Note: the PDK is modified. The flow below ran on IHP SG13G2 with a modified .lib file, in which the cells' delays, pin capacitances and power were randomly rescaled. The results are therefore not those of the original IHP SG13G2. The other PDK files (.lef, .gds, wire RC) are unchanged.

<file path="src/rtl/operand_regs_pkg.sv">
// Shared definitions for the operand register stage: opcodes, flag bit positions, default width.
package operand_regs_pkg;

    localparam int DEF_WIDTH = 8;
    localparam int NFLAGS    = 4;

    typedef enum logic [1:0] {
        OP_HOLD     = 2'b00,
        OP_LOAD_ALU = 2'b01,
        OP_LOAD_LIT = 2'b10,
        OP_CLEAR    = 2'b11
    } op_e;

    localparam int FLAG_Z = 3;
    localparam int FLAG_N = 2;
    localparam int FLAG_C = 1;
    localparam int FLAG_V = 0;

endpackage

</file>
<file path="src/rtl/operand_regs_if.sv">
// Control-unit side bundle of the operand register stage: write-back data, opcodes and register outputs.
interface operand_regs_if
    import operand_regs_pkg::*;
#(
    parameter int WIDTH = DEF_WIDTH
);

    logic [WIDTH-1:0]  alu_res;
    logic [NFLAGS-1:0] alu_flags;
    logic [WIDTH-1:0]  lit;
    logic [1:0]        op_a;
    logic [1:0]        op_b;
    logic              swap;
    logic              flag_we;
    logic [WIDTH-1:0]  a_out;
    logic [WIDTH-1:0]  b_out;
    logic [NFLAGS-1:0] flags_out;

    modport master (
        output alu_res, alu_flags, lit, op_a, op_b, swap, flag_we,
        input  a_out, b_out, flags_out
    );

    modport slave (
        input  alu_res, alu_flags, lit, op_a, op_b, swap, flag_we,
        output a_out, b_out, flags_out
    );

endinterface

</file>
<file path="src/rtl/operand_reg.sv">
// One operand register: own opcode wins, else swap takes the peer's pre-edge value, else hold.
// Latency: 1 cycle; no backpressure.
module operand_reg
    import operand_regs_pkg::*;
#(
    parameter int WIDTH = DEF_WIDTH
) (
    input  logic             clk,
    input  logic             rst,
    input  logic [1:0]       op,
    input  logic [WIDTH-1:0] alu_res,
    input  logic [WIDTH-1:0] lit,
    input  logic             swap,
    input  logic [WIDTH-1:0] peer,
    output logic [WIDTH-1:0] q
);

    logic [WIDTH-1:0] nxt;

    always_comb begin
        nxt = q;
        case (op_e'(op))
            OP_HOLD:     nxt = swap ? peer : q;
            OP_LOAD_ALU: nxt = alu_res;
            OP_LOAD_LIT: nxt = lit;
            OP_CLEAR:    nxt = '0;
            default:     nxt = q;
        endcase
    end

    always_ff @(posedge clk or posedge rst) begin
        if (rst) begin
            q <= '0;
        end else begin
            q <= nxt;
        end
    end

endmodule

</file>
<file path="src/rtl/operand_regs.sv">
// Accumulator A / register B ahead of the ALU operand mux; flags register built only with OPERAND_REGS_STATUS_EN.
// Latency: 1 cycle, outputs straight from registers; no backpressure, the control unit owns sequencing.
module operand_regs
    import operand_regs_pkg::*;
#(
    parameter int WIDTH = DEF_WIDTH
) (
    input  logic          clk,
    input  logic          rst,
    operand_regs_if.slave bus
);

    logic [WIDTH-1:0] a_q;
    logic [WIDTH-1:0] b_q;

    // Each register sees the other's registered value, so a swap is a clean exchange.
    operand_reg #(.WIDTH(WIDTH)) u_reg_a (
        .clk     (clk),
        .rst     (rst),
        .op      (bus.op_a),
        .alu_res (bus.alu_res),
        .lit     (bus.lit),
        .swap    (bus.swap),
        .peer    (b_q),
        .q       (a_q)
    );

    operand_reg #(.WIDTH(WIDTH)) u_reg_b (
        .clk     (clk),
        .rst     (rst),
        .op      (bus.op_b),
        .alu_res (bus.alu_res),
        .lit     (bus.lit),
        .swap    (bus.swap),
        .peer    (a_q),
        .q       (b_q)
    );

    assign bus.a_out = a_q;
    assign bus.b_out = b_q;

`ifdef OPERAND_REGS_STATUS_EN
    logic [NFLAGS-1:0] flags_q;

    always_ff @(posedge clk or posedge rst) begin
        if (rst) begin
            flags_q <= '0;
        end else if (bus.flag_we) begin
            flags_q <= bus.alu_flags;
        end
    end

    assign bus.flags_out = flags_q;
`else
    logic unused_status;

    assign unused_status = ^{bus.flag_we, bus.alu_flags};
    assign bus.flags_out = '0;
`endif

endmodule
</file>
<file path="src/flat_wrapper.sv">
// flat-port wrapper written by rule: the top's interface ports become plain ports
module operand_regs_flat import operand_regs_pkg::*;
#(
    parameter int WIDTH = DEF_WIDTH
)
  (clk, rst, bus_alu_res, bus_alu_flags, bus_lit, bus_op_a, bus_op_b, bus_swap, bus_flag_we, bus_a_out, bus_b_out, bus_flags_out);
  operand_regs_if #(.WIDTH(WIDTH)) bus_i ();
  input  logic clk;
  input  logic rst;
  input wire logic [$bits(bus_i.alu_res)-1:0] bus_alu_res;
  input wire logic [$bits(bus_i.alu_flags)-1:0] bus_alu_flags;
  input wire logic [$bits(bus_i.lit)-1:0] bus_lit;
  input wire logic [$bits(bus_i.op_a)-1:0] bus_op_a;
  input wire logic [$bits(bus_i.op_b)-1:0] bus_op_b;
  input wire logic [$bits(bus_i.swap)-1:0] bus_swap;
  input wire logic [$bits(bus_i.flag_we)-1:0] bus_flag_we;
  output wire logic [$bits(bus_i.a_out)-1:0] bus_a_out;
  output wire logic [$bits(bus_i.b_out)-1:0] bus_b_out;
  output wire logic [$bits(bus_i.flags_out)-1:0] bus_flags_out;
  assign bus_i.alu_res = bus_alu_res;
  assign bus_i.alu_flags = bus_alu_flags;
  assign bus_i.lit = bus_lit;
  assign bus_i.op_a = bus_op_a;
  assign bus_i.op_b = bus_op_b;
  assign bus_i.swap = bus_swap;
  assign bus_i.flag_we = bus_flag_we;
  assign bus_a_out = bus_i.a_out;
  assign bus_b_out = bus_i.b_out;
  assign bus_flags_out = bus_i.flags_out;
  operand_regs #(.WIDTH(WIDTH)) u_core (.clk(clk), .rst(rst), .bus(bus_i));
endmodule
</file>
<file path="config.mk">
export PLATFORM = ihp-sg13g2
export DESIGN_NAME = operand_regs_flat
export DESIGN_NICKNAME = d
export VERILOG_FILES = /design/src/rtl/operand_regs_pkg.sv /design/src/rtl/operand_regs_if.sv /design/src/rtl/operand_reg.sv /design/src/rtl/operand_regs.sv /design/src/flat_wrapper.sv
export SDC_FILE = /design/constraint.sdc
export NUM_CORES = 1
export LEC_CHECK = 0
export BUFFER_PORTS_ARGS = -buffer_cell sg13g2_buf_2
export CORE_AREA = 18 18 81 84
export CTS_CLUSTER_SIZE = 8
export DETAILED_ROUTE_END_ITERATION = 6
export DIE_AREA = 0 0 99 102
export GPL_TIMING_DRIVEN = 0
export LIB_FILES = /design/modified/sg13g2_stdcell_typ_1p20V_25C.lib
export PLACE_DENSITY = 0.75
export REMOVE_ABC_BUFFERS = 1
export SETUP_SLACK_MARGIN = 0.5
export SLEW_MARGIN = 20
export SYNTH_ARGS = -nofsm -noshare
export SYNTH_HDL_FRONTEND = slang
export SYNTH_SLANG_ARGS = --single-unit
</file>
<file path="constraint.sdc">
create_clock -name clk -period 1 [get_ports clk]
set_input_delay 0.3 -clock clk [delete_from_list [all_inputs] [get_ports clk]]
set_output_delay 0.3 -clock clk [all_outputs]
set_load 0.02 [all_outputs]
</file>
<file path="ihp-sg13g2_excerpts/config.mk">
# From ihp-sg13g2/config.mk (excerpt)
# The design's config.mk overrides what is set with ?=.
export DONT_USE_CELLS += \
sg13g2_lgcp_1 \
sg13g2_sighold \
sg13g2_slgcp_1 \
sg13g2_dfrbp_2
export IO_PLACER_V ?= Metal2
export IO_PLACER_H ?= Metal3
export CORE_MARGIN ?= 17.5
export PLACE_DENSITY ?= 0.65
export MIN_ROUTING_LAYER    ?= Metal2
export MAX_ROUTING_LAYER    ?= Metal5
</file>
<file path="ihp-sg13g2_excerpts/tech.lef">
# From ihp-sg13g2/lef/sg13g2_tech.lef (excerpt)
LAYER Metal2
  TYPE ROUTING ;
  DIRECTION VERTICAL ;
  PITCH 0.48 ;
  WIDTH 0.20 ;
END Metal2
LAYER Metal3
  TYPE ROUTING ;
  DIRECTION HORIZONTAL ;
  PITCH 0.42 ;
  WIDTH 0.20 ;
END Metal3
LAYER Metal4
  TYPE ROUTING ;
  DIRECTION VERTICAL ;
  PITCH 0.48 ;
  WIDTH 0.20 ;
END Metal4
LAYER Metal5
  TYPE ROUTING ;
  DIRECTION HORIZONTAL ;
  PITCH 0.42 ;
  WIDTH 0.20 ;
END Metal5
# From ihp-sg13g2/lef/sg13g2_stdcell.lef (excerpt)
SITE CoreSite
  CLASS CORE ;
  SIZE 0.48 BY 3.78 ;
END CoreSite
</file>
<file path="ihp-sg13g2_excerpts/setRC.tcl">
# From ihp-sg13g2/setRC.tcl (excerpt)
# Resistance in kohm and capacitance in pF, per um of wire. Final timing uses extracted values instead.
set_layer_rc -layer Metal2 -resistance 2.53519E-03 -capacitance 1.69121E-04
set_layer_rc -layer Metal3 -resistance 1.54329E-03 -capacitance 1.82832E-04
set_layer_rc -layer Metal4 -resistance 6.31424E-04 -capacitance 1.66454E-04
set_layer_rc -layer Metal5 -resistance 6.84051E-04 -capacitance 8.57431E-05
set_wire_rc -signal -resistance 2.07259E-03 -capacitance 1.73072E-04
set_wire_rc -clock -resistance 2.48603E-03 -capacitance 1.44812E-04
</file>
<file path="ihp-sg13g2_excerpts/modified/cells.lib">
/* modified .lib: these are not the original PDK's values */
/* Excerpt of the modified library that the flow read. It holds, for a selection of cell families,
   the type with the most instances after synthesis (run 1). Some cells of the worst setup path
   after synthesis (run 1) are included. Delay tables are given for some arcs of that path, cut to
   the rows and columns near its slews and loads. Of an arc's conditions, only those that set its
   delay on the path are kept. Further tables are examples, with their first few index points only.
   Other cells, attributes and tables are omitted. */
/* /design/modified/sg13g2_stdcell_typ_1p20V_25C.lib (modified) */
library (sg13g2_stdcell_typ_1p20V_25C) {
  delay_model : table_lookup;
  capacitive_load_unit (1,pf);
  leakage_power_unit : "1pW";
  time_unit : "1ns";
  voltage_unit : "1V";
  nom_voltage : 1.2;
  power_lut_template (POWER_7x7ds1) {
    variable_1 : input_transition_time;
    variable_2 : total_output_net_capacitance;
  }
  lu_table_template (TIMING_DELAY_7x7ds1) {
    variable_1 : input_net_transition;
    variable_2 : total_output_net_capacitance;
  }
  power_lut_template (passive_POWER_7x1ds1) {
    variable_1 : input_transition_time;
  }
  cell (sg13g2_a21oi_1) {
    area : 9.072;
    cell_leakage_power : 77.8444;
    pin (Y) {
      direction : "output";
      function : "!((A1*A2)+B1)";
      max_capacitance : 0.3;
      internal_power () {
        related_pin : "B1";
        rise_power (POWER_7x7ds1) {
          index_1 ("0.0186, 0.0966, 0.174");
          index_2 ("0.001, 0.0234");
          values ( \
            "0.00227092, 0.00272402", \
            "0.00221073, 0.00247201", \
            "0.00236667, 0.00239449" \
          );
        }
      }
    }
    pin (A1) {
      direction : "input";
      capacitance : 0.00322489;
    }
    pin (A2) {
      direction : "input";
      capacitance : 0.00326295;
    }
    pin (B1) {
      direction : "input";
      capacitance : 0.00307977;
    }
  }
  cell (sg13g2_a22oi_1) {
    area : 10.8486;
    pin (Y) {
      direction : "output";
      function : "!((A1*A2)+(B1*B2))";
      max_capacitance : 0.3;
      timing () {
        related_pin : "A2";
        timing_sense : negative_unate;
        timing_type : combinational;
        when : "(A1 * B1)";
        cell_fall (TIMING_DELAY_7x7ds1) {
          index_1 ("0.174, 0.3294, 0.6408");
          index_2 ("0.001, 0.0234");
          values ( \
            "0.0802785, 0.172809", \
            "0.10405, 0.216557", \
            "0.137239, 0.285679" \
          );
        }
      }
    }
    pin (A1) {
      direction : "input";
      capacitance : 0.00332086;
    }
    pin (A2) {
      direction : "input";
      capacitance : 0.00331239;
    }
    pin (B1) {
      direction : "input";
      capacitance : 0.00325052;
    }
    pin (B2) {
      direction : "input";
      capacitance : 0.00322647;
    }
  }
  cell (sg13g2_buf_1) {
    area : 7.2576;
    cell_leakage_power : 44.1268;
    pin (X) {
      direction : "output";
      function : "A";
      max_capacitance : 0.3;
    }
    pin (A) {
      direction : "input";
      capacitance : 0.00334982;
    }
  }
  cell (sg13g2_buf_4) {
    area : 14.5152;
    pin (X) {
      direction : "output";
      function : "A";
      max_capacitance : 1.2;
      timing () {
        related_pin : "A";
        timing_sense : positive_unate;
        timing_type : combinational;
        cell_fall (TIMING_DELAY_7x7ds1) {
          index_1 ("0.0186, 0.0966");
          index_2 ("0.001, 0.0936");
          values ( \
            "0.0418379, 0.0848528", \
            "0.0668962, 0.110587" \
          );
        }
      }
    }
    pin (A) {
      direction : "input";
      capacitance : 0.00547918;
    }
  }
  cell (sg13g2_dfrbpq_1) {
    area : 48.9888;
    cell_leakage_power : 418.623;
    pin (Q) {
      direction : "output";
      function : "IQ";
      max_capacitance : 0.3;
      timing () {
        related_pin : "CLK";
        timing_sense : non_unate;
        timing_type : rising_edge;
        cell_rise (TIMING_DELAY_7x7ds1) {
          index_1 ("0.0186, 0.0966");
          index_2 ("0.001, 0.0234");
          values ( \
            "0.10004, 0.141796", \
            "0.124085, 0.166209" \
          );
        }
      }
    }
    pin (CLK) {
      direction : "input";
      capacitance : 0.0034621;
      internal_power () {
        rise_power (passive_POWER_7x1ds1) {
          index_1 ("0.0186, 0.0966, 0.174");
          values ( \
            "0.0142504, 0.013752, 0.0137861" \
          );
        }
      }
    }
    pin (D) {
      direction : "input";
      capacitance : 0.00177452;
    }
    pin (RESET_B) {
      direction : "input";
      capacitance : 0.00635832;
    }
    ff (IQ,IQN) {
      clear : "RESET_B'";
      clocked_on : "CLK";
      next_state : "D";
    }
  }
  cell (sg13g2_inv_1) {
    area : 5.4432;
    cell_leakage_power : 31.5016;
    pin (Y) {
      direction : "output";
      function : "!(A)";
      max_capacitance : 0.3;
      timing () {
        related_pin : "A";
        timing_sense : negative_unate;
        timing_type : combinational;
        cell_rise (TIMING_DELAY_7x7ds1) {
          index_1 ("0.0186, 0.0966, 0.174");
          index_2 ("0.001, 0.0234, 0.039");
          values ( \
            "0.0197421, 0.081501, 0.123012", \
            "0.0382401, 0.122284, 0.165448", \
            "0.0474809, 0.154589, 0.202788" \
          );
        }
      }
    }
    pin (A) {
      direction : "input";
      capacitance : 0.00344094;
    }
  }
  cell (sg13g2_mux2_1) {
    area : 18.144;
    cell_leakage_power : 145.34;
    pin (X) {
      direction : "output";
      function : "(!S*A0)+(S*A1)";
      max_capacitance : 0.3;
      timing () {
        related_pin : "A0";
        timing_sense : positive_unate;
        timing_type : combinational;
        cell_rise (TIMING_DELAY_7x7ds1) {
          index_1 ("0.0186, 0.0966, 0.174");
          index_2 ("0.001, 0.0234");
          values ( \
            "0.0505456, 0.0957274", \
            "0.0732667, 0.118661", \
            "0.0887282, 0.134694" \
          );
        }
      }
    }
    pin (A0) {
      direction : "input";
      capacitance : 0.00278055;
    }
    pin (A1) {
      direction : "input";
      capacitance : 0.00288461;
    }
    pin (S) {
      direction : "input";
      capacitance : 0.00505031;
    }
  }
  cell (sg13g2_nand2_1) {
    area : 7.2576;
    cell_leakage_power : 55.247;
    pin (Y) {
      direction : "output";
      function : "!(A*B)";
      max_capacitance : 0.3;
      timing () {
        related_pin : "A";
        timing_sense : negative_unate;
        timing_type : combinational;
        cell_rise (TIMING_DELAY_7x7ds1) {
          index_1 ("0.0186, 0.0966, 0.174");
          index_2 ("0.001, 0.0234, 0.039");
          values ( \
            "0.0233995, 0.0894661, 0.133999", \
            "0.0450168, 0.133398, 0.17952", \
            "0.0558047, 0.168207, 0.219837" \
          );
        }
      }
    }
    pin (A) {
      direction : "input";
      capacitance : 0.0034054;
    }
    pin (B) {
      direction : "input";
      capacitance : 0.00351418;
    }
  }
  cell (sg13g2_nor2_1) {
    area : 7.2576;
    cell_leakage_power : 33.9986;
    pin (Y) {
      direction : "output";
      function : "!(A+B)";
      max_capacitance : 0.3;
    }
    pin (A) {
      direction : "input";
      capacitance : 0.00310149;
    }
    pin (B) {
      direction : "input";
      capacitance : 0.00297744;
    }
  }
  cell (sg13g2_nor3_2) {
    area : 16.3296;
    pin (Y) {
      direction : "output";
      function : "!(A+B+C)";
      max_capacitance : 0.6;
      timing () {
        related_pin : "B";
        timing_sense : negative_unate;
        timing_type : combinational;
        cell_rise (TIMING_DELAY_7x7ds1) {
          index_1 ("0.0186, 0.0966, 0.174");
          index_2 ("0.001, 0.0468");
          values ( \
            "0.0659915, 0.274783", \
            "0.0910285, 0.304458", \
            "0.105881, 0.331168" \
          );
        }
      }
    }
    pin (A) {
      direction : "input";
      capacitance : 0.00587488;
    }
    pin (B) {
      direction : "input";
      capacitance : 0.00586684;
    }
    pin (C) {
      direction : "input";
      capacitance : 0.00568329;
    }
  }
  cell (sg13g2_o21ai_1) {
    area : 9.072;
    cell_leakage_power : 67.1192;
    pin (Y) {
      direction : "output";
      function : "!((A1+A2)*B1)";
      max_capacitance : 0.3;
      timing () {
        related_pin : "A1";
        timing_sense : negative_unate;
        timing_type : combinational;
        cell_rise (TIMING_DELAY_7x7ds1) {
          index_1 ("0.0186, 0.0966");
          index_2 ("0.001, 0.0234");
          values ( \
            "0.0441154, 0.147594", \
            "0.0629299, 0.168981" \
          );
        }
      }
      internal_power () {
        related_pin : "B1";
        rise_power (POWER_7x7ds1) {
          index_1 ("0.0186, 0.0966");
          index_2 ("0.001, 0.0234, 0.039");
          values ( \
            "0.00200232, 0.00260952, 0.00260051", \
            "0.00182099, 0.00233046, 0.00237654" \
          );
        }
      }
    }
    pin (A1) {
      direction : "input";
      capacitance : 0.00421444;
    }
    pin (A2) {
      direction : "input";
      capacitance : 0.00417575;
    }
    pin (B1) {
      direction : "input";
      capacitance : 0.00401204;
    }
  }
  cell (sg13g2_tielo) {
    area : 7.2576;
    cell_leakage_power : 46.2784;
    pin (L_LO) {
      direction : "output";
      function : "0";
    }
  }
}
</file>
# results with the modified .lib
[Word level (Yosys, flattened, before mapping)]
Index checks and enable logic that the tools add are counted.
Word-level totals
  bits in read-only memories: 0
  output and inout bits: 20
  memory bits (writable): 0
  bits in latches: 0
  memories: 0
  register bits: 16
  input port bits: 28
Cells by class
  eq/ne operators: 8
  order comparisons: 0
  muxes and demuxes: 4
  bitwise logic cells: 0
  div/mod/pow operators: 0
  reductions and logical operators: 2
  shift-type cells: 0
  multiply operators: 0
  add/subtract/negate cells: 0
Operators by type and width (count)
  one-hot mux 8 bit (4 select lines): 2
  two-way mux 8 bit: 2
  equality test 2 bit, second input constant: 4
  equality test 2 x 1 -> 1 bit, second input constant: 2
  logical NOT 2 bit: 2
  inequality test 2 bit, second input constant: 2

[Logic depth before layout (Yosys ltp)]
Gate-level depths: netlist (run 1).
  word-level depth: 2
  mapped depth: 4
  depth with buffers taken out: 4

[By module]
A second synthesis (run 1) with hierarchy kept.
Unflattened totals
  cell total of the unflattened synthesis: 97
  area total of the unflattened synthesis: 1545.3 um^2
By module, submodules not included
  operand_reg: cells an instance 46, area an instance 754.5 um^2, instances 2
  operand_regs: cells an instance 5, area an instance 36.3 um^2, instances 1

[Least setup slack after synthesis (run 1)]
Ideal clock, no wire load.
  path type: input to register
  start: input bus_op_a[0]
  end: register u_core.u_reg_a.q[0]
  path slack: 309 ps
  stages: 3
  path buffers: 1
  arrival time: 609 ps
  path through: buf_4 nor3_2 a22oi_1
Between the ends
  word-level cells in the longest chain between the ends: 2
  elaborated cells between the ends (all ways): 6
Ends and longest elaborated chain
  start: declaration: line flat_wrapper.sv:13  | input wire logic [$bits(bus_i.op_a)-1:0] bus_op_a;
  equality test 2 bit (tied with other cells): line operand_reg.sv:22  | case (op_e'(op))
  one-hot mux 8 bit (4 select lines) / inequality test 2 bit (equally long branches)
  end signal: assignment: line operand_reg.sv:35  | q <= nxt;
  end: declaration: line operand_reg.sv:15  | output logic [WIDTH-1:0] q
Several ways; a longest one is shown, not always the timed one.
A chain may end at the register's enable or synchronous reset.

[Worst setup path after layout (run 1)]
  start: input bus_op_a[1]
  end: register u_core.u_reg_a.q[0]
The elaborated chain is that of the path after synthesis.

[Use of the excerpt's cells after synthesis (run 1)]
Cells by type
  o21ai_1: count 23, area of all instances 208.7 um^2
  dfrbpq_1: count 16, area of all instances 783.8 um^2
  inv_1: count 16, area of all instances 87.1 um^2
  a21oi_1: count 14, area of all instances 127.0 um^2
  nand2_1: count 14, area of all instances 101.6 um^2
  nor2_1: count 8, area of all instances 58.1 um^2
  a22oi_1: count 7, area of all instances 75.9 um^2
  buf_1: count 6, area of all instances 43.5 um^2
  mux2_1: count 2, area of all instances 36.3 um^2
  nor3_2: count 1, area of all instances 16.3 um^2
  buf_4: count 1, area of all instances 14.5 um^2
  tielo: count 1, area of all instances 7.3 um^2
  types not in the excerpt (6): count 15, area of all instances 154.2 um^2
  all cells: count 124, area of all instances 1714.3 um^2

[Slew, load and delay along the worst setup path after synthesis (run 1)]
Ideal clock, no wire load.
Launch
  path type: input to register
  input arrival: 0.3000 ns
Arc by arc
  buf_4: pins A -> X, edge in and out fall -> fall, input slew 0.0000 ns, load 0.0358 pF, cell delay 0.0520 ns
  nor3_2: pins B -> Y, edge in and out fall -> rise, input slew 0.0276 ns, load 0.0236 pF, cell delay 0.1720 ns
  a22oi_1: pins A2 -> Y, edge in and out rise -> fall, input slew 0.1846 ns, load 0.0018 pF, cell delay 0.0852 ns
At the end point
  arrival time: 0.6092 ns
  required time: 0.9185 ns
  path slack: 0.3093 ns

# results with the modified .lib
==> results of run 1 <==
[registers in the layout (all words and copies together) (netlist names)]
| signal | count |
|---|---|
| u_core.u_reg_a.q | 8 |
| u_core.u_reg_b.q | 8 |
[cell usage in the layout, fill, tap and decap left out, drive strengths merged]
cell type  count
buf           85
o21ai         23
inv           16
dfrbpq        16
nand2         14
a21oi         14
nand2b         9
nor2           8
a22oi          7
tielo          4
nor2b          2
mux2           2
nor3           1
nand3b         1
nor4           1
a221oi         1
[worst max-delay path by stage]
stage           startpoint                  end  depth (start not counted)
5_1_grt        bus_op_a[1]  u_core.u_reg_a.q[3]                          6
2_1_floorplan          rst  u_core.u_reg_a.q[0]                          1
3_5_place_dp      bus_swap  u_core.u_reg_a.q[2]                          5
6_report       bus_op_a[1]  u_core.u_reg_a.q[0]                          6
3_3_place_gp      bus_swap  u_core.u_reg_a.q[1]                          4
4_1_cts        bus_op_b[1]  u_core.u_reg_b.q[4]                          6
[final cells by class]
cell class              instances  share of cell area (%)
inverters                      16                    2.81
tie cells                       4                   0.918
flip-flops and latches         16                    25.7
repair buffers                 80                    42.9
multi-input cells              83                    26.2
clock buffers                   5                    1.44
[power groups by stage]
stage / Sequential, mW / Combinational [mW] / Clock, mW
2_1_floorplan: 1.27 / 0.104 / 0
3_3_place_gp: 1.24 / 0.245 / 0
3_5_place_dp: 1.24 / 0.263 / 0
4_1_cts: 1.26 / 0.421 / 0.247
5_1_grt: 1.27 / 0.493 / 0.289
6_report: 1.27 / 0.460 / 0.258
[stage by stage]
stage / setup slack, ns / hold slack (ns) / instances / total power [mW]
after floorplan: 0.267 / 0.235 / 119 / 1.37
after global placement: 0.0588 / 0.212 / 157 / 1.48
after detailed placement: -0.00565 / 0.219 / 169 / 1.50
after CTS: 0.376 / 0.233 / 201 / 1.92
after global routing: 0.331 / 0.255 / 204 / 2.05
final: 0.332 / 0.241 / 204 / 1.99
[timing repair]
action | in CTS | in global routing
gates resized for setup | 95 | 7
gates cloned | 0 | 0
endpoints found under the hold margin | 0 | 0
setup buffers | 27 | 3
setup endpoints to repair | 47 | 32
pin swaps | 23 | 7
[worst max-delay path, stage by stage]
cell and delay (ns):
buf_16 0.04, buf_16 0.04, nor2b_2 0.14, buf_4 0.10, nand2_2 0.04, a22oi_1 0.07
[Yosys cell counts (2+ instances only)]
| cell | count | area [um^2] |
|---|---|---|
| o21ai_1 | 23 | 209 |
| dfrbpq_1 | 16 | 784 |
| inv_1 | 16 | 87.1 |
| a21oi_1 | 14 | 127 |
| nand2_1 | 14 | 102 |
| nand2b_1 | 9 | 81.6 |
| nor2_1 | 8 | 58.1 |
| a22oi_1 | 7 | 75.9 |
| buf_1 | 6 | 43.5 |
| mux2_1 | 2 | 36.3 |
| nor2b_2 | 2 | 25.4 |
[layer usage]
| layer | track usage, % | vias to the layer above |
|---|---|---|
| Metal1 | - | 582 |
| Metal2 | 24.9 | 582 |
| Metal3 | 10.6 | 103 |
| Metal4 | 1.41 | 6 |
| Metal5 | 0 | - |
[logic make-up (layout without fill, tap and decap cells)]
family / after synthesis / after routing / share of synthesized area (%)
AOI/OAI and AO/OA: 45 / 45 / 24.9
and+or+nand+nor: 36 / 36 / 17.9
other: 1 / 4 / 0.423
buffers and inverters: 24 / 101 / 9.00
muxes: 2 / 2 / 2.12
DFF: 16 / 16 / 45.7
==> summary.md, run 1 <==
| Metric | Value |
|---|---|
| Initial Util | `42.8%` |
| HP Start | `u_core.u_reg_a.q[4]` |
| Worst setup SP type | `input port` |
| Least-Margin Pin Slew | `0.154 ns` |
| #FFs+latches synth | `16` |
| Syn Std Cell Area | `1710 um^2` |
| Reg2reg setup slack | `0.45 ns` |
| Final setup violation count | `0` |
| Clock Pin Slew Worst Setup and Hold Paths | `approximately 0.050 ns` |
| Psw | `0.468 mW` |
| Crit. End Element | `flop` |
| Post-route minimum period | `0.668 ns` |
| R2r startpoint | `u_core.u_reg_b.q[0]` |
| First-pass GRT wire length | `9240 um` |
| Internal power | `1.52 mW` |
| Avg Inst Size Synth | `roughly 14 um^2` |
| Setup TNS | `0 ns` |
| Die footprint | `10100 um^2` |
| Wire length per cell | `about 30 um` |
| Number of buffers created by CTS | `5` |
| Number of diodes | `0` |
| Worst slew margin | `93.8%` |
| Metal2 wire length | `~3300 um` |
| Die span in x | `99 um` |
| Final Cycle Share | `about two thirds` |
| Area of the core | `4010 um^2` |
| H-tree levels | `2` |
| Vias post-DR | `1273` |
| Vias per inst | `6.24` |
| Routed wl Metal4 | `666 um` |
| Post-synthesis cell count | `124` |
| Clock Tree Buf Depth | `2` |
| Overall Global Routing Usage | `8.81%` |
| Cell Area, Placed | `approximately 2100 um^2` |
| Detailed router's first-iteration violation count | `between 200 and 250` |
| DP HPWL | `3480 um` |
| Worst Hold End | `u_core.u_reg_a.q[4]` |
| Synthesis-to-layout area growth | `84.3%` |
| Maximum operating frequency | `1500 MHz` |
| I/O pin count | `48` |
| Flop pwr share | `a little under two thirds` |
| DR DRC count | `0` |
| Crit path max fanout | `4` |
| Worst-case reg-to-reg path depth | `6` |
| LEAKAGE | `56.6 nW` |
| Hold_buf cts | `0` |
| Fin nets | `234` |
| Terminus of the critical flop-to-flop path | `u_core.u_reg_b.q[0]` |
| Max Used Layer | `Metal5` |
| Hold Path Class | `flop to flop` |
| Design area | `between 3000 and 4000 um^2` |
| Crit path arrival time | `0.73 ns` |
| Vias in the first global route | `1265` |
| MaxCap Viol Count | `0` |
| PD cells | `628 nW/um^2` |
| Port bufs | `38` |
| RSZ-0062 raised after global routing | `true` |
| Final core occ | `78.8%` |
| Multi-input combinational cell area | `829 um^2` |
| Final Slew Violations | `0` |
| Antenna Nets Post-Route | `0` |
| Peak supply drop | `11300 uV` |
| Initial antenna violation count | `0` |
| Combinational fraction of design power | `23.2%` |
| GP Congestion | `between 0.5 and 0.6` |
| Fillcell total | `161` |
| Share of cells above drive strength 1 | `49.5%` |
| Drt first pass iters | `4` |
| Synth Flop Type | `dfrbpq_1` |
| GRT overflow | `0` |
| Setup CP Type | `input port to flop` |
| Clk sinks | `16` |
| Status | `completed` |
| Register area | `~810 um^2` |
| Final Hold Viols | `0` |
| Distinct cell type count after synthesis | `18` |
| Tap cell count | `0` |
| Clock Root Buffer | `buf_2` |
| Routed wl Metal3 | `2220 um` |
| Post-synthesis sequential area ratio | `45.7%` |
| Net Sw Frac | `23.6%` |
| Syn. warnings | `1` |
| CP required | `1.06 ns` |
| Rows | `17` |
| Hold Path Depth | `2` |
| Clock Skew | `a little over 0.0006 ns` |
| CTS tree | `done` |
| Pins over their fanout limit | `0` |
| Clk pwr share | `13.0%` |
| Largest net degree at the start of global routing | `9` |
| Total length of routed wires | `6200 um` |
| Die Span Y | `102 um` |
| Worst-Skew Late Latency | `around 0.14 ns` |
(Power assumes the default switching activity.)
==> run 2, diff against run 1 <==
clock period = 0.8 ns   (was 1 ns; I/O delays follow)
# results with the modified .lib
==> summary.md, run 2 (same netlist as run 1, synthesis figures left out) <==
| Metric | Value |
|---|---|
| Overall Global Routing Usage | `9.28%` |
| Clock Tree Buf Depth | `2` |
| Clock Pin Slew Worst Setup and Hold Paths | `approximately 0.05 ns` |
| H-tree levels | `2` |
| Rows | `17` |
| Pins over their fanout limit | `0` |
| Worst slew margin | `93.9%` |
| PD cells | `741 nW/um^2` |
| Fin nets | `240` |
| Share of cells above drive strength 1 | `~51%` |
| Hold Path Class | `input port to flop` |
| Final Hold Viols | `0` |
| RSZ-0062 raised after global routing | `true` |
| Final Slew Violations | `0` |
| Fillcell total | `114` |
| Crit path arrival time | `0.65 ns` |
| CP required | `0.86 ns` |
| Crit path max fanout | `5` |
| LEAKAGE | `roughly 50 nW` |
| Status | `completed` |
| Highest-count cells in the layout ignoring fill and taps | `buf_2 (28), buf_8 (26), o21ai_1 (23)` |
| Setup CP Type | `input port to flop` |
| Least-Margin Pin Slew | `0.152 ns` |
| Initial Util | `42.8%` |
| First-pass GRT wire length | `9810 um` |
| Final Cycle Share | `73.8%` |
| Drt first pass iters | `4` |
| CTS tree | `done` |
| Vias post-DR | `1333` |
| Clk sinks | `16` |
| Initial antenna violation count | `0` |
| Worst-Skew Late Latency | `0.13 ns` |
| Clock Skew | `0.00263 ns` |
| GP Congestion | `0.511` |
| Peak supply drop | `18900 uV` |
| Final setup violation count | `0` |
| Maximum operating frequency | `1690 MHz` |
| Area of the core | `between 4000 and 5000 um^2` |
| Number of buffers created by CTS | `5` |
| Detailed router's first-iteration violation count | `193` |
| MaxCap Viol Count | `0` |
| Hold_buf cts | `0` |
| Cell Count, Final, Fillers Out | `210` |
| Vias in the first global route | `1287` |
| Commonest non-fill, non-tap cell in the layout | `buf_2` |
| Die footprint | `10100 um^2` |
| Total length of routed wires | `6820 um` |
| Antenna Nets Post-Route | `0` |
| Crit. End Element | `flop` |
| Slowest-stage cell, CP | `buf_4` |
| Crit-path leading delay family | `buffers and inverters` |
| Vias per inst | `6.35` |
| Clock Root Buffer | `buf_2` |
| Final Hold Slack | `a little over 0.2 ns` |
| Number of diodes | `0` |
| Tap cell count | `0` |
| Largest net degree at the start of global routing | `9` |
| I/O pin count | `48` |
| CP Cell Sequence | `buf_16, buf_16, buf_16, nor2b_2, buf_4, a21oi_2, nor2_1` |
| Wire length per cell | `32.5 um` |
| GRT overflow | `0` |
| WP buf/inv | `4` |
| DR DRC count | `0` |
| Port bufs | `38` |
| Post-route minimum period | `~0.59 ns` |
| Die Span Y | `102 um` |
| Most used cell along the critical path | `buf_16` |
| Reg2reg setup slack | `about 0.25 ns` |
| Cells after DPL | `169` |
| Die span in x | `just under 100 um` |
| CP max stage delay | `0.10 ns` |
| Synthesis-to-layout area growth | `101%` |
| DP HPWL | `3480 um` |
| Regs by FF count | `u_core.u_reg_a.q (8), u_core.u_reg_b.q (8)` |
| Worst setup SP type | `input port` |
## run 2: per-stage QoR
step           TNS (ns)  utilization [%]  worst slack (ns)  instance area [um^2]  power (mW)
6_report              0             86.2             0.209                  3450        2.56
3_5_place_dp      -2.11             52.4            -0.146                  2100        1.87
4_1_cts               0             80.9             0.236                  3240        2.44
5_1_grt               0             86.2             0.187                  3450        2.65
2_1_floorplan         0                -             0.127                  1670        1.71
3_3_place_gp      -1.28             50.2           -0.0812                  2010        1.85
## run 2: where the power goes
group	total [mW]	internal (mW)	switching, mW
registers	1.59	1.53	0.0609
logic	0.645	0.324	0.321
clock network	0.326	0.0894	0.237
total	2.56	1.94	0.619
## run 2: layout make-up
type                    instances  area [um^2]  share of cell area, %
clock buffers                   5         45.4                   1.31
inverters                      16          116                   3.36
multi-input cells              83          829                   24.0
flip-flops and latches         16          813                   23.5
tie cells                       4         29.0                  0.840
repair buffers                 86         1620                   47.0
## run 2: repair_timing
action                                  in CTS  in global routing
resized for setup                          103                 16
pin swaps                                   23                  9
endpoints found under the setup margin      47                 48
gates cloned                                 0                  0
hold endpoints to repair                     0                  0
setup buffers                               31                  5
## run 2: path summary, 6_finish.rpt
| kind | startpoint | to | cells past startpoint |
|---|---|---|---|
| max in group asynchronous | rst | u_core.u_reg_a.q[5] | 4 |
| max | bus_op_b[1] | u_core.u_reg_b.q[4] | 7 |
| min in group asynchronous | rst | u_core.u_reg_b.q[5] | 4 |
| min | bus_op_b[0] | u_core.u_reg_b.q[7] | 2 |
| min reg2reg | u_core.u_reg_a.q[6] | u_core.u_reg_a.q[6] | 2 |
| max reg2reg | u_core.u_reg_b.q[3] | u_core.u_reg_b.q[3] | 6 |
## run 2: per-layer routing
metal | GRT usage, % | vias to the layer above | wire [um]
Metal1 | - | 597 | -
Metal2 | 26.6 | 612 | 3550
Metal3 | 11.5 | 122 | 2410
Metal4 | 0.752 | 2 | 841
Metal5 | 0 | - | 18
==> run 3, diff against run 2 <==
ABC_AREA = 1   (was unset)
PLACE_DENSITY = 0.73   (was 0.75)
# results with the modified .lib
==> summary.md, run 3 <==
| Metric | Value |
|---|---|
| Status | `completed` |
| Clk sinks | `16` |
| Die footprint | `10100 um^2` |
| Crit path max fanout | `5` |
| Synth cell count leaders | `nor2_1 (38), a21oi_1 (16), a22oi_1 (16), dfrbpq_1 (16), nor2b_1 (16)` |
| Tap cell count | `0` |
| Wire length per cell | `27.6 um` |
| Overall Global Routing Usage | `7.81%` |
| Worst slew margin | `between 90 and 100%` |
| Final Hold Viols | `0` |
| GRT overflow | `0` |
| Levels on crit path | `6` |
| Worst setup SP type | `input port` |
| Internal power | `roughly 1.9 mW` |
| Crit-path leading delay family | `simple AND/OR/NAND/NOR gates` |
| Commonest non-fill, non-tap cell in the layout | `nor2_2` |
| DP HPWL | `between 3000 and 4000 um` |
| Final worst slack | `between 0.15 and 0.2 ns` |
| Clk pwr share | `11.6%` |
| Syn. warnings | `1` |
| Post-route minimum period | `0.607 ns` |
| GP Congestion | `0.494` |
| Vias per inst | `5.89` |
| Final Cycle Share | `75.9%` |
| Least-Margin Pin Slew | `0.121 ns` |
| Net Sw Frac | `22.4%` |
| Vias in the first global route | `1147` |
| Final core occ | `77.1%` |
| Die Span Y | `102 um` |
| Vias post-DR | `1173` |
| MaxCap Viol Count | `0` |
| Distinct cell type count after synthesis | `11` |
| Die span in x | `99 um` |
| CP required | `~0.85 ns` |
| WP buf/inv | `2` |
| Antenna Nets Post-Route | `0` |
| Port bufs | `38` |
| Crit path arrival time | `0.66 ns` |
| Setup CP Type | `input port to flop` |
| Rows | `17` |
| PD cells | `about 810 nW/um^2` |
| Clock Skew | `0.0000660 ns` |
| Fin nets | `229` |
| Setup Slack @ Placement | `-0.112 ns` |
| Share of cells above drive strength 1 | `between 60 and 70%` |
| Hold Path Class | `flop to flop` |
| CTS tree | `done` |
| RSZ-0062 raised after global routing | `true` |
| Synthesis-to-layout area growth | `85.1%` |
| Post-synthesis sequential area ratio | `46.9%` |
| CP max stage delay | `around 0.10 ns` |
| Fillcell total | `160` |
| Highest-count cells in the layout ignoring fill and taps | `nor2_2 (31), buf_2 (30), buf_1 (21)` |
| Detailed router's first-iteration violation count | `65` |
| Largest net degree at the start of global routing | `9` |
| Number of diodes | `0` |
| Hold Path Depth | `2` |
| Synth area leaders | `dfrbpq_1 (47%), nor2_1 (17%), a22oi_1 (10%)` |
| Pins over their fanout limit | `0` |
| #FFs+latches synth | `16` |
| Post-synthesis cell count | `120` |
| Number of buffers created by CTS | `5` |
| Syn Std Cell Area | `1670 um^2` |
| Clock Pin Slew Worst Setup and Hold Paths | `0.04 ns` |
| Initial antenna violation count | `0` |
| CP Cell Sequence | `buf_4, inv_1, nand2_2, nor2b_1, nor2_2, a21oi_2` |
| Final Slew Violations | `0` |
| Maximum operating frequency | `1650 MHz` |
| Initial Util | `41.7%` |
| Register area | `813 um^2` |
| Clock Root Buffer | `buf_2` |
| Combinational fraction of design power | `23.3%` |
| Hold_buf cts | `0` |
| First-pass GRT wire length | `roughly 8300 um` |
| Peak supply drop | `a little over 5000 uV` |
| Slowest-stage cell, CP | `nand2_2` |
| H-tree levels | `2` |
| Avg Inst Size Synth | `~14 um^2` |
| Drt first pass iters | `4` |
| Multi-input combinational cell area | `963 um^2` |
| LEAKAGE | `60.1 nW` |
| Total length of routed wires | `5490 um` |
| Synth area leader | `dfrbpq_1` |
| Psw | `between 0.5 and 0.6 mW` |
| Reg2reg setup slack | `0.36 ns` |
| DR DRC count | `0` |
| Worst-Skew Late Latency | `0.13 ns` |
| Count leader, synth | `nor2_1` |
| Clock Tree Buf Depth | `2` |
| Worst-case reg-to-reg path depth | `3` |
| Area of the core | `around 4000 um^2` |
| Crit. End Element | `flop` |
| Regs by FF count | `u_core.u_reg_a.q (8), u_core.u_reg_b.q (8)` |
| Synth Flop Type | `dfrbpq_1` |
| Flop pwr share | `between 60 and 70%` |
| Final setup violation count | `0` |
| I/O pin count | `48` |
| Top cell type's share of synthesized area | `a little under half` |
==> run 3: cell types whose count changed in the layout (fill, tap and decap cells not counted), moves of 9 or more <==
cell	change
nand2b_1	-9
nor2_2	+30
o21ai_1	-23
nand2_2	-11
a22oi_1	+9
inv_1	-12
nor2b_1	+13
==> run 3: area by class of cell <==
| type | instances | share of cell area (%) |
|---|---|---|
| Inverter | 7 | 3.05 |
| Timing Repair Buffer | 75 | 37.1 |
| Sequential cell | 16 | 26.3 |
| Tie cell | 4 | 0.938 |
| Multi-Input combinational cell | 92 | 31.1 |
| Clock buffer | 5 | 1.47 |
==> run 3: kinds of logic (layout without fill, tap and decap cells) <==
logic type | Yosys count | after routing | share of synthesized area, %
buffers and inverters | 11 | 87 | 4.67
AOI/OAI and AO/OA | 32 | 32 | 19.1
other | 1 | 4 | 0.434
DFF | 16 | 16 | 46.9
and+or+nand+nor | 60 | 60 | 28.9
==> run 3: worst register-to-register path: stages (launching register included) <==
cell	delay [ns]
dfrbpq_2	0.13
buf_1	0.06
a22oi_1	0.11
a21oi_2	0.07
==> run 3: through the flow <==
step | TNS [ns] | hold slack [ns] | std cells | total power, mW | area, um^2
after detailed placement | -1.44 | 0.227 | 161 | 1.90 | 2040
after floorplan | 0 | 0.250 | 119 | 1.75 | 1660
final | 0 | 0.250 | 199 | 2.50 | 3090
after global placement | -2.12 | 0.224 | 157 | 1.89 | 2010
after CTS | 0 | 0.244 | 199 | 2.45 | 3020
after global routing | 0 | 0.261 | 199 | 2.58 | 3090
==> run 3: metal layers <==
layer / vias to the layer above / routed length [um] / part of all wire, % / global-route usage (%)
Metal5: - / 1 / 0.018 / 0
Metal4: 2 / 500 / 9.1 / 0.376
Metal3: 71 / 1950 / 36 / 9.25
Metal2: 529 / 3040 / 55 / 23.1
Metal1: 571 / - / - / -
==> run 3: path summary, 6_finish.rpt <==
| kind | start | to |
|---|---|---|
| max | bus_op_a[1] | u_core.u_reg_a.q[3] |
| min | u_core.u_reg_a.q[1] | u_core.u_reg_a.q[1] |
| max reg2reg | u_core.u_reg_a.q[7] | u_core.u_reg_b.q[7] |
| min reg2reg | u_core.u_reg_a.q[1] | u_core.u_reg_a.q[1] |
| max in group asynchronous | rst | u_core.u_reg_a.q[6] |
| min in group asynchronous | rst | u_core.u_reg_a.q[7] |
==> run 3: power by group through the flow <==
| stage | clock network [mW] | logic (mW) | registers (mW) |
|---|---|---|---|
| after floorplan | 0 | 0.123 | 1.63 |
| after global placement | 0 | 0.301 | 1.59 |
| after detailed placement | 0 | 0.309 | 1.59 |
| after CTS | 0.285 | 0.543 | 1.63 |
| after global routing | 0.331 | 0.619 | 1.63 |
| final | 0.291 | 0.582 | 1.63 |
==> run 3: what timing repair did <==
item / CTS / global route
pin swaps: 26 / 2
endpoints found under the setup margin: 48 / 40
cloned: 0 / 0
gates resized for setup: 95 / 16
setup buffers: 33 / 0
